<file path="config.mk">
export PLATFORM = ihp-sg13g2
export DESIGN_NAME = wb_stage
export DESIGN_NICKNAME = d
export VERILOG_FILES = /design/src/rtl/wb_pkg.sv /design/src/rtl/load_align.sv /design/src/rtl/wb_stage.sv
export SDC_FILE = /design/constraint.sdc
export NUM_CORES = 1
export LEC_CHECK = 0
export BUFFER_PORTS_ARGS = -buffer_cell sg13g2_buf_2
export CORE_ASPECT_RATIO = 1.75
export CORE_MARGIN = 25
export CORE_UTILIZATION = 35
export DETAILED_ROUTE_END_ITERATION = 12
export SETUP_SLACK_MARGIN = 0.15
export SYNTH_ARGS = -nofsm -noshare
export SYNTH_HDL_FRONTEND = slang
export SYNTH_SLANG_ARGS = --single-unit
export TNS_END_PERCENT = 5
</file>
<file path="constraint.sdc">
create_clock -name clk -period 1.6 [get_ports clk]
set_clock_uncertainty 0.2 [all_clocks]
set_input_delay 0.16 -clock clk [delete_from_list [all_inputs] [get_ports clk]]
set_output_delay 0.16 -clock clk [all_outputs]
set_load 0.02 [all_outputs]
</file>
<file path="src/rtl/wb_pkg.sv">
// ---------------------------------------------------------------------------
// wb_pkg -- shared types and default widths for the writeback stage.
//
// Contents:
//   WB_DATA_W / WB_REG_AW / WB_CNT_W : default datapath, register-index and
//                                      retire-counter widths
//   wb_src_e   : writeback source select (ALU, LOAD, LINK; code 2'b11 is
//                reserved and handled as ALU by the stage)
//   ld_size_e  : load access size (byte, half, word; code 2'b11 acts as word)
//   wb_state_e : writeback FSM states
// ---------------------------------------------------------------------------
package wb_pkg;

  localparam int WB_DATA_W = 32;
  localparam int WB_REG_AW = 5;
  localparam int WB_CNT_W  = 32;

  typedef enum logic [1:0] {
    WB_ALU  = 2'b00,
    WB_LOAD = 2'b01,
    WB_LINK = 2'b10
  } wb_src_e;

  typedef enum logic [1:0] {
    LD_B = 2'b00,
    LD_H = 2'b01,
    LD_W = 2'b10
  } ld_size_e;

  typedef enum logic {
    IDLE    = 1'b0,
    WAIT_LD = 1'b1
  } wb_state_e;

endpackage

</file>
<file path="src/rtl/load_align.sv">
// ---------------------------------------------------------------------------
// load_align -- combinational load-data lane select and extension.
//
// Ports:
//   rdata       in  DATA_W  raw word returned by the data memory
//   size        in  2       00 byte, 01 half, 10/11 word
//   ld_unsigned in  1       1 = zero-extend, 0 = sign-extend
//   offset      in  2       byte address bits [1:0] of the load
//   aligned     out DATA_W  value to write back
//
// Halfword loads use only offset[1]; a misaligned halfword rounds down to the
// containing aligned halfword. Word loads ignore the offset entirely.
// ---------------------------------------------------------------------------
module load_align
  import wb_pkg::*;
#(
  parameter int DATA_W = WB_DATA_W
) (
  input  logic [DATA_W-1:0] rdata,
  input  logic [1:0]        size,
  input  logic              ld_unsigned,
  input  logic [1:0]        offset,
  output logic [DATA_W-1:0] aligned
);

  localparam int NB = DATA_W / 8;

  logic [7:0]  lanes [NB];
  logic [7:0]  byte_sel;
  logic [15:0] half_sel;

  // Split the word into byte lanes so offsets index lanes directly.
  generate
    for (genvar gi = 0; gi < NB; gi++) begin : g_lane
      assign lanes[gi] = rdata[8*gi +: 8];
    end
  endgenerate

  always_comb begin
    byte_sel = lanes[offset];
    half_sel = {lanes[{offset[1], 1'b1}], lanes[{offset[1], 1'b0}]};
    aligned  = rdata;
    case (size)
      LD_B:    aligned = {{(DATA_W-8){~ld_unsigned & byte_sel[7]}}, byte_sel};
      LD_H:    aligned = {{(DATA_W-16){~ld_unsigned & half_sel[15]}}, half_sel};
      default: aligned = rdata;
    endcase
  end

endmodule

</file>
<file path="src/rtl/wb_stage.sv">
// ---------------------------------------------------------------------------
// wb_stage -- writeback stage of the 5-stage core.
//
// Accepts retiring instructions from MEM over valid/ready, waits for load
// data where needed, aligns it, and drives the register-file write port from
// registers. Only one load may be outstanding; the stage drops in_ready while
// it waits, which costs one bubble per load.
//
// Ports:
//   clk, rst_n                      clock, asynchronous active-low reset
//   in_valid / in_ready             MEM handshake (in_ready = state is IDLE)
//   in_rd, in_wb_en, in_wb_src      destination, write enable, result source
//   in_alu_result, in_pc_plus4      ALU and link results
//   in_ld_size, in_ld_unsigned,
//   in_ld_offset                    load shape
//   mem_rvalid, mem_rdata           load data return (single-cycle pulse)
//   reg_wrt_en/sel/data             registered register-file write port
//   retire_cnt                      retired instruction count
//
// Build option: define WB_RETIRE_CNT_EN to include the retire counter;
// without it retire_cnt is tied to zero.
// ---------------------------------------------------------------------------
module wb_stage
  import wb_pkg::*;
#(
  parameter int DATA_W = WB_DATA_W,
  parameter int REG_AW = WB_REG_AW,
  parameter int CNT_W  = WB_CNT_W
) (
  input  logic              clk,
  input  logic              rst_n,
  input  logic              in_valid,
  output logic              in_ready,
  input  logic [REG_AW-1:0] in_rd,
  input  logic              in_wb_en,
  input  logic [1:0]        in_wb_src,
  input  logic [DATA_W-1:0] in_alu_result,
  input  logic [DATA_W-1:0] in_pc_plus4,
  input  logic [1:0]        in_ld_size,
  input  logic              in_ld_unsigned,
  input  logic [1:0]        in_ld_offset,
  input  logic              mem_rvalid,
  input  logic [DATA_W-1:0] mem_rdata,
  output logic              reg_wrt_en,
  output logic [REG_AW-1:0] reg_wrt_sel,
  output logic [DATA_W-1:0] reg_wrt_data,
  output logic [CNT_W-1:0]  retire_cnt
);

  wb_state_e state_reg, state_next;

  // Shape of the outstanding load, captured at accept.
  logic [REG_AW-1:0] ld_rd_reg, ld_rd_next;
  logic              ld_wb_en_reg, ld_wb_en_next;
  logic [1:0]        ld_size_reg, ld_size_next;
  logic              ld_unsigned_reg, ld_unsigned_next;
  logic [1:0]        ld_offset_reg, ld_offset_next;

  logic              wrt_en_reg, wrt_en_next;
  logic [REG_AW-1:0] wrt_sel_reg, wrt_sel_next;
  logic [DATA_W-1:0] wrt_data_reg, wrt_data_next;

  logic [DATA_W-1:0] aligned_data;

  load_align #(
    .DATA_W (DATA_W)
  ) u_load_align (
    .rdata       (mem_rdata),
    .size        (ld_size_reg),
    .ld_unsigned (ld_unsigned_reg),
    .offset      (ld_offset_reg),
    .aligned     (aligned_data)
  );

  assign in_ready = (state_reg == IDLE);

  always_comb begin
    state_next       = state_reg;
    ld_rd_next       = ld_rd_reg;
    ld_wb_en_next    = ld_wb_en_reg;
    ld_size_next     = ld_size_reg;
    ld_unsigned_next = ld_unsigned_reg;
    ld_offset_next   = ld_offset_reg;
    wrt_en_next      = 1'b0;
    // sel/data hold their last value unless a real write is scheduled.
    wrt_sel_next     = wrt_sel_reg;
    wrt_data_next    = wrt_data_reg;

    case (state_reg)
      IDLE: begin
        // mem_rvalid is deliberately not looked at here: spurious or
        // accept-cycle pulses must not complete anything.
        if (in_valid) begin
          if (in_wb_src == WB_LOAD) begin
            ld_rd_next       = in_rd;
            ld_wb_en_next    = in_wb_en;
            ld_size_next     = in_ld_size;
            ld_unsigned_next = in_ld_unsigned;
            ld_offset_next   = in_ld_offset;
            state_next       = WAIT_LD;
          end else if (in_wb_en && (in_rd != '0)) begin
            wrt_en_next   = 1'b1;
            wrt_sel_next  = in_rd;
            // Reserved source code falls through to the ALU result.
            wrt_data_next = (in_wb_src == WB_LINK) ? in_pc_plus4 : in_alu_result;
          end
        end
      end
      WAIT_LD: begin
        if (mem_rvalid) begin
          state_next = IDLE;
          if (ld_wb_en_reg && (ld_rd_reg != '0)) begin
            wrt_en_next   = 1'b1;
            wrt_sel_next  = ld_rd_reg;
            wrt_data_next = aligned_data;
          end
        end
      end
      default: state_next = IDLE;
    endcase
  end

  always_ff @(posedge clk or negedge rst_n) begin
    if (!rst_n) begin
      state_reg       <= IDLE;
      ld_rd_reg       <= '0;
      ld_wb_en_reg    <= 1'b0;
      ld_size_reg     <= '0;
      ld_unsigned_reg <= 1'b0;
      ld_offset_reg   <= '0;
      wrt_en_reg      <= 1'b0;
      wrt_sel_reg     <= '0;
      wrt_data_reg    <= '0;
    end else begin
      state_reg       <= state_next;
      ld_rd_reg       <= ld_rd_next;
      ld_wb_en_reg    <= ld_wb_en_next;
      ld_size_reg     <= ld_size_next;
      ld_unsigned_reg <= ld_unsigned_next;
      ld_offset_reg   <= ld_offset_next;
      wrt_en_reg      <= wrt_en_next;
      wrt_sel_reg     <= wrt_sel_next;
      wrt_data_reg    <= wrt_data_next;
    end
  end

  assign reg_wrt_en   = wrt_en_reg;
  assign reg_wrt_sel  = wrt_sel_reg;
  assign reg_wrt_data = wrt_data_reg;

`ifdef WB_RETIRE_CNT_EN
  // An instruction retires on the same edge that loads the write registers,
  // whether or not the write itself is suppressed by rd==0 / wb_en==0.
  logic             retire;
  logic [CNT_W-1:0] retire_cnt_reg;

  assign retire = ((state_reg == IDLE) && in_valid && (in_wb_src != WB_LOAD)) ||
                  ((state_reg == WAIT_LD) && mem_rvalid);

  always_ff @(posedge clk or negedge rst_n) begin
    if (!rst_n) begin
      retire_cnt_reg <= '0;
    end else if (retire) begin
      retire_cnt_reg <= retire_cnt_reg + CNT_W'(1);
    end
  end

  assign retire_cnt = retire_cnt_reg;
`else
  assign retire_cnt = '0;
`endif

endmodule
</file>
==> results.sh, run 1 <==
export IMPL_synth_comb_area_leader="multiplexers"
export IMPL_drt_metal2_wl_mm=9.399
export IMPL_drv_cap=0
export IMPL_grt_pass1_wl_mm=26.14
export IMPL_finalHoldViolCount=0
export IMPL_setup_viol=0
export IMPL_dp_cells=543
export IMPL_crit_arrival_ps=1270
export IMPL_grt_overflow=0
export IMPL_vdd_ir_drop_max_mv=5.911
export IMPL_cts_setup_buffers=0
export IMPL_wl_per_cell_um=32.38
export IMPL_num_rows=45
export IMPL_worst_slew_pin_slew_ps=340.0
export IMPL_rsz0062_at_grt="yes"
export IMPL_drv_fanout=0
export IMPL_synthCells=369
export IMPL_tapCellCount=0
export IMPL_gp_congestion=0.6083
export IMPL_grt_util_all_layers_pct=7.360
export IMPL_synth_distinct_cells=25
export IMPL_grt_pass1_vias=3450
export IMPL_slew_viol_final=0
export IMPL_wl_mm=18.46
export IMPL_drt_iter0_drc=193
export IMPL_die_h_um=225.0
export IMPL_crit_top_cell="buf_2"
export IMPL_final_layout_size_suffix_gt1_share_pct=31.93
export IMPL_drc=0
export IMPL_grt_max_degree=9
export IMPL_vias=3202
export IMPL_initial_core_util_pct=36.23
export IMPL_layout_commonest_cell="buf_2"
export IMPL_io_pins=184
export IMPL_antenna_found_initial=0
export IMPL_cts_root_buf="buf_8"
export IMPL_crit_slowest_cell="dlygate4sd3_1"
export IMPL_clockBufferDepth=2
export IMPL_pwr_density_cell_mw_per_mm2=551.6
export IMPL_fin_crit_sh_pct=88.21
export IMPL_area_growth_pct=32.24
export IMPL_post_dp_cell_area_mm2=0.007644
export IMPL_yosysTopAreaCell="dfrbpq_1"
export IMPL_crit_chain="dlygate4sd3_1 > buf_2 > and3_1 > a21oi_2 > inv_2 > buf_2 > mux2_1"
export IMPL_ant_nets=0
export IMPL_finalCriticalPeriod_ps=1411
export IMPL_synth_compound_area_share_pct=15.35
export IMPL_syn_area_per_cell_um2=16.60
export IMPL_final_cell_count_no_fill=570
export IMPL_cpLargestDelayFamily="buffers and inverters"
export IMPL_die_w_um=150.0
export IMPL_htreeDepth=3
export IMPL_clock_latency_ps=180
export IMPL_wl_metal4_um=281
export IMPL_dr_pass1_iters=4
export IMPL_cts_buffers=9
export IMPL_synth_mux_area_share_pct=22.28
export IMPL_core_area_mm2=0.01690
export IMPL_cp_required_ps=1460
export IMPL_dieArea_mm2=0.03374
export IMPL_tns_ps=0
export IMPL_synthTopCellsByArea="dfrbpq_1 (40%), mux2_1 (21%), a21o_1 (5.6%)"
export IMPL_crit_path_end_kind="flip-flop"
export IMPL_synth_xor_area_share_pct=0
export IMPL_viasPerCell=5.618
export IMPL_yosysSeqAreaShare_pct=40.00
export IMPL_slowest_delay_ps=340
export IMPL_max_freq_mhz=708.5
export IMPL_dp_hpwl_mm=16.04
export IMPL_final_nets=679
export IMPL_cp_buffers_inverters=4
export IMPL_p_leak_nw=592.5
export IMPL_largest_reg_flops=32
export IMPL_numClockSinks=50
export IMPL_top_layer_used="Metal4"
export IMPL_relSlewSlack_pct=86.44
export IMPL_ys_warn_count=1
export IMPL_start_kind="primary input"
export IMPL_synth_top_area_share_pct=40.00
export IMPL_syn_area_mm2=0.006124
export IMPL_outcome="completed"
export IMPL_ys_ff_latch=50
export IMPL_design_area_mm2=0.008098
export IMPL_critPathKind="in2reg"
export IMPL_cts_tree="done"
export IMPL_cts_clk_slew_worst_paths_ps=30
export IMPL_metal3_length_mm=8.777
export IMPL_layout_common_cells="buf_2 (162), mux2_1 (71), dfrbpq_1 (49)"
export IMPL_antenna_cells=0
export IMPL_crit_fanout=8
export IMPL_hp_class="in2reg"
export IMPL_synthSimpleGateAreaFrac_pct=13.45
export IMPL_port_buffers=151
worst paths after layout:
path	startpoint	endpoint	slack, ps	cells after the start
min in group asynchronous	rst_n	reg_wrt_sel[4]	30	1
setup / recovery	in_wb_en	reg_wrt_data[17]	190	7
hold / removal	in_rd[4]	reg_wrt_sel[4]	20	3
setup reg to reg	ld_offset_reg[0]	reg_wrt_data[8]	190	5
hold reg to reg	reg_wrt_sel[4]	reg_wrt_sel[4]	90	2
max in group asynchronous	rst_n	reg_wrt_data[17]	770	3
cell families (layout without fill, tap and decap cells):
| logic type | after synthesis | count (layout) |
|---|---|---|
| muxes | 73 | 73 |
| DFF | 50 | 50 |
| other | 1 | 32 |
| and+or+nand+nor | 101 | 101 |
| buffers and inverters | 62 | 232 |
| AOI/OAI and AO/OA | 82 | 82 |
cell type report:
class                           instances  area [um^2]
Sequential cell                        50         2451
Clock buffer                            9        212.3
Fill cell                            1046         8803
Multi-Input combinational cell        256         3132
Timing Repair Buffer                  213         2014
Clock inverter                          6        32.66
Tie cell                               32        232.2
Inverter                                4        23.59
per-stage QoR:
stage	power [W]	hold slack (ps)	setup WS (ps)	utilization, %
floorplan	0.003154	55.57	332.4	-
global placement	0.003694	72.96	154.5	45.23
detailed placement	0.003724	82.28	117.3	45.23
CTS	0.004501	11.57	151.0	47.84
global route	0.004682	21.01	92.26	47.91
finish	0.004467	20.80	188.6	47.91
layer usage:
layer / vias up / GRT usage, %
Metal5: - / 0
Metal2: 1463 / 17.76
Metal3: 54 / 12.03
Metal4: 0 / 0.1469
Metal1: 1685 / -
cell usage after synthesis:
cell	count
and2_1	4
nor2b_2	2
nor3_1	10
a21oi_2	2
mux4_1	2
a221oi_1	16
a21oi_1	30
nand2b_1	5
buf_8	2
nor2b_1	10
buf_1	40
nor4_1	2
and3_1	1
o21ai_1	7
buf_2	10
nand2_1	23
nand3_1	8
a21o_1	27
buf_4	6
nor2_1	36
mux2_1	71
dfrbpq_1	50
tielo	1
inv_1	3
inv_2	1
where the power goes:
group,switching [W],internal (W),total [W]
Combinational,0.000719,0.000657,0.00138
Clock,0.000320,0.000425,0.000746
Sequential,0.000156,0.00219,0.00235
Total,0.00120,0.00327,0.00447
tightest hold or removal path: cells and delay by family:
| family | cells | cell delay, ps |
|---|---|---|
| AOI/OAI and AO/OA | 2 | 140 |
| buffers and inverters | 1 | 70 |
repair_timing:
item,4_1_cts,5_1_grt
setup endpoints to repair,0,29
resized for setup,0,6
hold buffers,12,0
endpoints found under the hold margin,13,0
No activity file was read; power rests on OpenSTA's default activity.
==> inputs of run 2 (changes only) <==
PLACE_DENSITY_LB_ADDON = 0.3   (was default)
==> run 2 against run 1 <==
  * Non-clock buffer count increased by 3
  * Critical path depth decreased by 2
  * Final cell count increased by 0.53%
  * Fmax decreased by 0.87%
  * Die area unchanged
  * Wire length increased by 2.1%
  * Total power decreased by 0.23%
  * First-iteration DRC count decreased by 9.8%
  * Clock-buffer cell count unchanged
  * Via count increased by 2.6%
  * Critical path type is now reg2reg
  * Critical endpoint is now reg_wrt_data[0]
==> results.sh, run 2 (synthesized netlist as in run 1, its figures left out) <==
export IMPL_tns_ps=0
export IMPL_crit_slowest_cell="a221oi_1"
export IMPL_tapCellCount=0
export IMPL_gp_congestion=0.5900
export IMPL_clockBufferDepth=2
export IMPL_drc=0
export IMPL_max_freq_mhz=702.4
export IMPL_setup_viol=0
export IMPL_finalCriticalPeriod_ps=1424
export IMPL_hp_class="in2reg"
export IMPL_cts_root_buf="buf_8"
export IMPL_cts_clk_slew_worst_paths_ps=30
export IMPL_finalHoldViolCount=0
export IMPL_grt_pass1_vias=3603
export IMPL_slew_viol_final=0
export IMPL_slowest_delay_ps=350
export IMPL_crit_top_cell="a21oi_1"
export IMPL_htreeDepth=3
export IMPL_pwr_density_cell_mw_per_mm2=550.9
export IMPL_grt_max_degree=9
export IMPL_numClockSinks=50
export IMPL_rsz0062_at_grt="yes"
export IMPL_largest_reg_flops=32
export IMPL_relSlewSlack_pct=86.01
export IMPL_dp_hpwl_mm=16.27
export IMPL_antenna_cells=0
export IMPL_fin_crit_sh_pct=88.98
export IMPL_initial_core_util_pct=36.23
export IMPL_port_buffers=151
export IMPL_crit_chain="inv_1 > a21oi_1 > a221oi_1 > a21oi_1 > mux2_1"
export IMPL_layout_common_cells="buf_2 (161), mux2_1 (71), dfrbpq_1 (49)"
export IMPL_grt_overflow=0
export IMPL_area_growth_pct=32.09
export IMPL_die_h_um=225.0
export IMPL_drv_fanout=0
export IMPL_viasPerCell=5.733
export IMPL_worst_slew_pin_slew_ps=350.9
export IMPL_final_core_util_pct=47.86
export IMPL_wl_per_cell_um=32.91
export IMPL_vdd_ir_drop_max_mv=5.964
export IMPL_io_pins=184
export IMPL_num_rows=45
export IMPL_antenna_found_initial=0
export IMPL_start_kind="flip-flop"
export IMPL_cts_setup_buffers=0
export IMPL_drt_iter0_drc=174
export IMPL_vias=3285
export IMPL_outcome="completed"
export IMPL_crit_path_end_kind="flip-flop"
export IMPL_p_leak_nw=594.5
export IMPL_final_layout_size_suffix_gt1_share_pct=31.24
export IMPL_wl_mm=18.86
export IMPL_crit_arrival_ps=1280
export IMPL_n_fill_cell=1037
export IMPL_final_nets=682
export IMPL_dr_pass1_iters=4
export IMPL_cts_buffers=9
export IMPL_cts_tree="done"
export IMPL_grt_util_all_layers_pct=7.673
export IMPL_drv_cap=0
export IMPL_cp_required_ps=1460
export IMPL_dieArea_mm2=0.03374
export IMPL_die_w_um=150.0
export IMPL_crit_fanout=7
export IMPL_ant_nets=0
export IMPL_clock_latency_ps=180
export IMPL_core_area_mm2=0.01690
export IMPL_critPathKind="reg2reg"
export IMPL_grt_pass1_wl_mm=27.37
export IMPL_layout_commonest_cell="buf_2"
run 2: cell count changes in the layout (fill, tap and decap cells not counted), sizes merged:
cell / before / now
dlygate4sd3: 12 / 13
buf: 210 / 212
run 2: metal layers:
| metal | GRT usage [%] | part of all wire, % | vias to the layer above | wire length (um) |
|---|---|---|---|---|
| Metal1 | - | - | 1692 | - |
| Metal2 | 18.56 | 50 | 1520 | 9372 |
| Metal3 | 12.42 | 47 | 67 | 8791 |
| Metal4 | 0.2537 | 3.4 | 6 | 648 |
| Metal5 | 0 | 0.22 | - | 42 |
run 2: area by class of cell:
cell class / count / area, um^2 / area share [%]
clock buffer: 9 / 212.3 / 2.624
clock inverter: 6 / 32.66 / 0.4038
inverter: 4 / 23.59 / 0.2916
multi-input combinational: 256 / 3128 / 38.67
sequential: 50 / 2451 / 30.30
tie: 32 / 232.2 / 2.871
timing repair buffer: 216 / 2009 / 24.83
run 2: path summary, 6_finish.rpt:
kind	from	endpoint	slack (ps)	cells after the start
setup / recovery	ld_size_reg[0]	reg_wrt_data[0]	180	5
hold / removal	in_rd[0]	reg_wrt_sel[0]	30	3
setup reg to reg	ld_size_reg[0]	reg_wrt_data[0]	180	5
hold reg to reg	reg_wrt_sel[3]	reg_wrt_sel[3]	80	2
max in group asynchronous	rst_n	ld_unsigned_reg	690	3
min in group asynchronous	rst_n	reg_wrt_data[4]	60	1
run 2: timing repair:
item                                    CTS  global route
endpoints found under the hold margin    13             0
gates resized for setup                   2             5
hold buffers                             13             0
cloned                                    0             0
endpoints found under the setup margin   10            33
run 2: stage by stage:
stage                     std cells  worst slack [ps]  cell area, um^2  hold slack, ps  total power (W)
final                           573             176.3             8089           30.80         0.004456
after global routing            573             95.88             8089           29.45         0.004692
after CTS                       573             147.0             8080           12.01         0.004493
after detailed placement        545             90.27             7619           76.01         0.003718
after global placement          545             149.9             7619           73.69         0.003693
after floorplan                 400             332.4             6349           55.57         0.003154
run 2: power by group:
part           switching, W  internal [W]
Clock              0.000318      0.000425
Combinational      0.000723      0.000651
Sequential         0.000150       0.00219
Total               0.00119       0.00326
run 2: critical path, delay by kind of cell (launching register included):
| kind | cells | cell delay [ps] |
|---|---|---|
| AOI/OAI and AO/OA | 3 | 700 |
| DFF | 1 | 210 |
| muxes | 1 | 130 |
| buffers and inverters | 1 | 60 |
==> inputs of run 3 (changes only) <==
clock period = 1.3 ns   (was 1.6 ns; I/O delays follow)
==> run 3 against run 2 <==
  * Clock-buffer cell count is the same
  * Setup slack lost 170 ps
  * Fmax up 9.6%
  * Core utilization is 3.1 points higher
  * Global-route usage shrank 0.24 points
  * Hold slack got worse by 16 ps
  * Final cell count rose by 4.7%
  * Total power grew 27%
  * Sequential cell count did not move
  * Die area is the same
  * Critical path type unchanged
==> results.sh, run 3 (synthesized netlist as in run 1, its figures left out) <==
export IMPL_p_total_w=0.005679
export IMPL_core_area_mm2=0.01690
export IMPL_slew_viol_final=0
export IMPL_final_layout_size_suffix_gt1_share_pct=37.00
export IMPL_seqPwrFrac_pct=50.7
export IMPL_port_buffers=151
export IMPL_layout_commonest_cell="buf_2"
export IMPL_grt_overflow=0
export IMPL_grt_util_all_layers_pct=7.429
export IMPL_fin_crit_sh_pct=99.89
export IMPL_power_internal_w=0.004172
export IMPL_final_nets=709
export IMPL_worst_slew_pin_slew_ps=238.3
export IMPL_cts_tree="done"
export IMPL_viasPerCell=5.410
export IMPL_cts_clk_slew_worst_paths_ps=30
export IMPL_wl_mm=18.54
export IMPL_htreeDepth=3
export IMPL_setup_slack_ps=1.383
export IMPL_antenna_found_initial=0
export IMPL_ant_nets=0
export IMPL_largest_reg_flops=32
export IMPL_rsz0062_at_grt="yes"
export IMPL_final_cell_count_no_fill=600
export IMPL_gp_congestion=0.6057
export IMPL_critPathKind="reg2reg"
export IMPL_dp_hpwl_mm=16.24
export IMPL_io_pins=184
export IMPL_tapCellCount=0
export IMPL_setup_viol=0
export IMPL_die_h_um=225.0
export IMPL_drv_fanout=0
export IMPL_outcome="completed"
export IMPL_final_core_util_pct=50.99
export IMPL_finalHoldViolCount=0
export IMPL_cts_buffers=9
export IMPL_dieArea_mm2=0.03374
export IMPL_grt_max_degree=9
export IMPL_holdWs_ps=15.11
export IMPL_drv_cap=0
export IMPL_vias=3246
export IMPL_clockBufferDepth=2
export IMPL_clock_latency_ps=180
export IMPL_p_sw_w=0.001507
export IMPL_n_fill_cell=1004
export IMPL_die_w_um=150.0
export IMPL_crit_fanout=8
export IMPL_start_kind="flip-flop"
export IMPL_swShare_pct=26.54
export IMPL_grt_pass1_wl_mm=26.42
export IMPL_wl_per_cell_um=30.89
export IMPL_place_ws_ps=-13.92
export IMPL_grt_pass1_vias=3532
export IMPL_area_growth_pct=40.74
export IMPL_num_rows=45
export IMPL_vdd_ir_drop_max_mv=4.857
export IMPL_cts_root_buf="buf_8"
export IMPL_dr_pass1_iters=4
export IMPL_p_clk_share_pct=16.0
export IMPL_initial_core_util_pct=36.23
export IMPL_crit_path_end_kind="flip-flop"
export IMPL_drt_iter0_drc=173
export IMPL_power_frac_comb_pct=33.4
export IMPL_max_freq_mhz=770.1
export IMPL_finalCriticalPeriod_ps=1299
export IMPL_hp_class="in2async"
export IMPL_relSlewSlack_pct=90.50
export IMPL_drc=0
export IMPL_crit_arrival_ps=1160
export IMPL_layout_common_cells="buf_2 (166), mux2_1 (71), dfrbpq_1 (48)"
export IMPL_pwr_density_cell_mw_per_mm2=659.0
export IMPL_numClockSinks=50
export IMPL_cp_required_ps=1160
export IMPL_dp_cells=569
export IMPL_p_leak_nw=573.2
export IMPL_antenna_cells=0
==> run 3: changes by cell type in the layout (fill, tap and decap cells not counted), moves of 2 or more <==
cell,previous run,this run
nor2_2,0,2
buf_2,161,166
nor2_1,36,34
dlygate4sd3_1,13,9
buf_1,39,46
buf_4,2,7
a21oi_1,30,18
buf_8,10,24
a21oi_2,2,14
==> run 3: critical path: stages, from the launching register on <==
cell	delay, ps
dfrbpq_2	210
nor2_2	80
mux4_1	240
a21oi_2	130
buf_8	130
a21oi_1	60
mux2_1	110
==> run 3: per-layer routing <==
layer   vias to the layer above  share of wire [%]  wire length (um)  track usage (%)
Metal3                       38                 48              8868            12.33
Metal2                     1457                 51              9462            17.84
Metal1                     1749                  -                 -                -
Metal4                        2                1.1               203                0
Metal5                        -                  0                 0                0
==> run 3: metrics by stage <==
stage / setup TNS (ps) / instance area (um^2)
2_1_floorplan: 0 / 6354
3_3_place_gp: 0 / 7976
3_5_place_dp: -36.85 / 7976
4_1_cts: 0 / 8475
5_1_grt: -977.9 / 8618
6_report: 0 / 8618
==> run 3: layout make-up <==
| cell class | instances | area, um^2 | area share (%) |
|---|---|---|---|
| Multi-Input combinational cell | 256 | 3217 | 37.33 |
| Sequential cell | 50 | 2453 | 28.46 |
| Timing Repair Buffer | 243 | 2442 | 28.34 |
| Tie cell | 32 | 232.2 | 2.695 |
| Clock buffer | 9 | 212.3 | 2.463 |
| Clock inverter | 6 | 32.66 | 0.3789 |
| Inverter | 4 | 29.03 | 0.3368 |
==> run 3: power by group through the flow <==
stage	logic, W	registers (W)	clock network (W)
floorplan	0.000823	0.00306	0
global placement	0.00178	0.00289	0
detailed placement	0.00180	0.00290	0
CTS	0.00186	0.00288	0.000926
global route	0.00205	0.00292	0.000974
finish	0.00189	0.00288	0.000906
==> run 3: path summary, 6_finish.rpt <==
kind                                  startpoint               end  slack, ps  cells after the start
max in group asynchronous                  rst_n  reg_wrt_data[10]        580                      2
worst max-delay path            ld_offset_reg[0]  reg_wrt_data[28]          1                      6
worst min register to register    reg_wrt_sel[4]    reg_wrt_sel[4]         90                      2
min in group clk                        in_rd[3]      ld_rd_reg[3]         40                      3
worst min-delay path                       rst_n  reg_wrt_data[27]         20                      1
worst max register to register  ld_offset_reg[0]  reg_wrt_data[28]          1                      6
==> run 3: timing repair <==
item | in CTS | in global routing
hold buffers | 9 | 0
resized for setup | 11 | 26
setup buffers | 3 | 4
pin swaps | 2 | 6
endpoints found under the hold margin | 11 | 0
setup endpoints to repair | 36 | 45
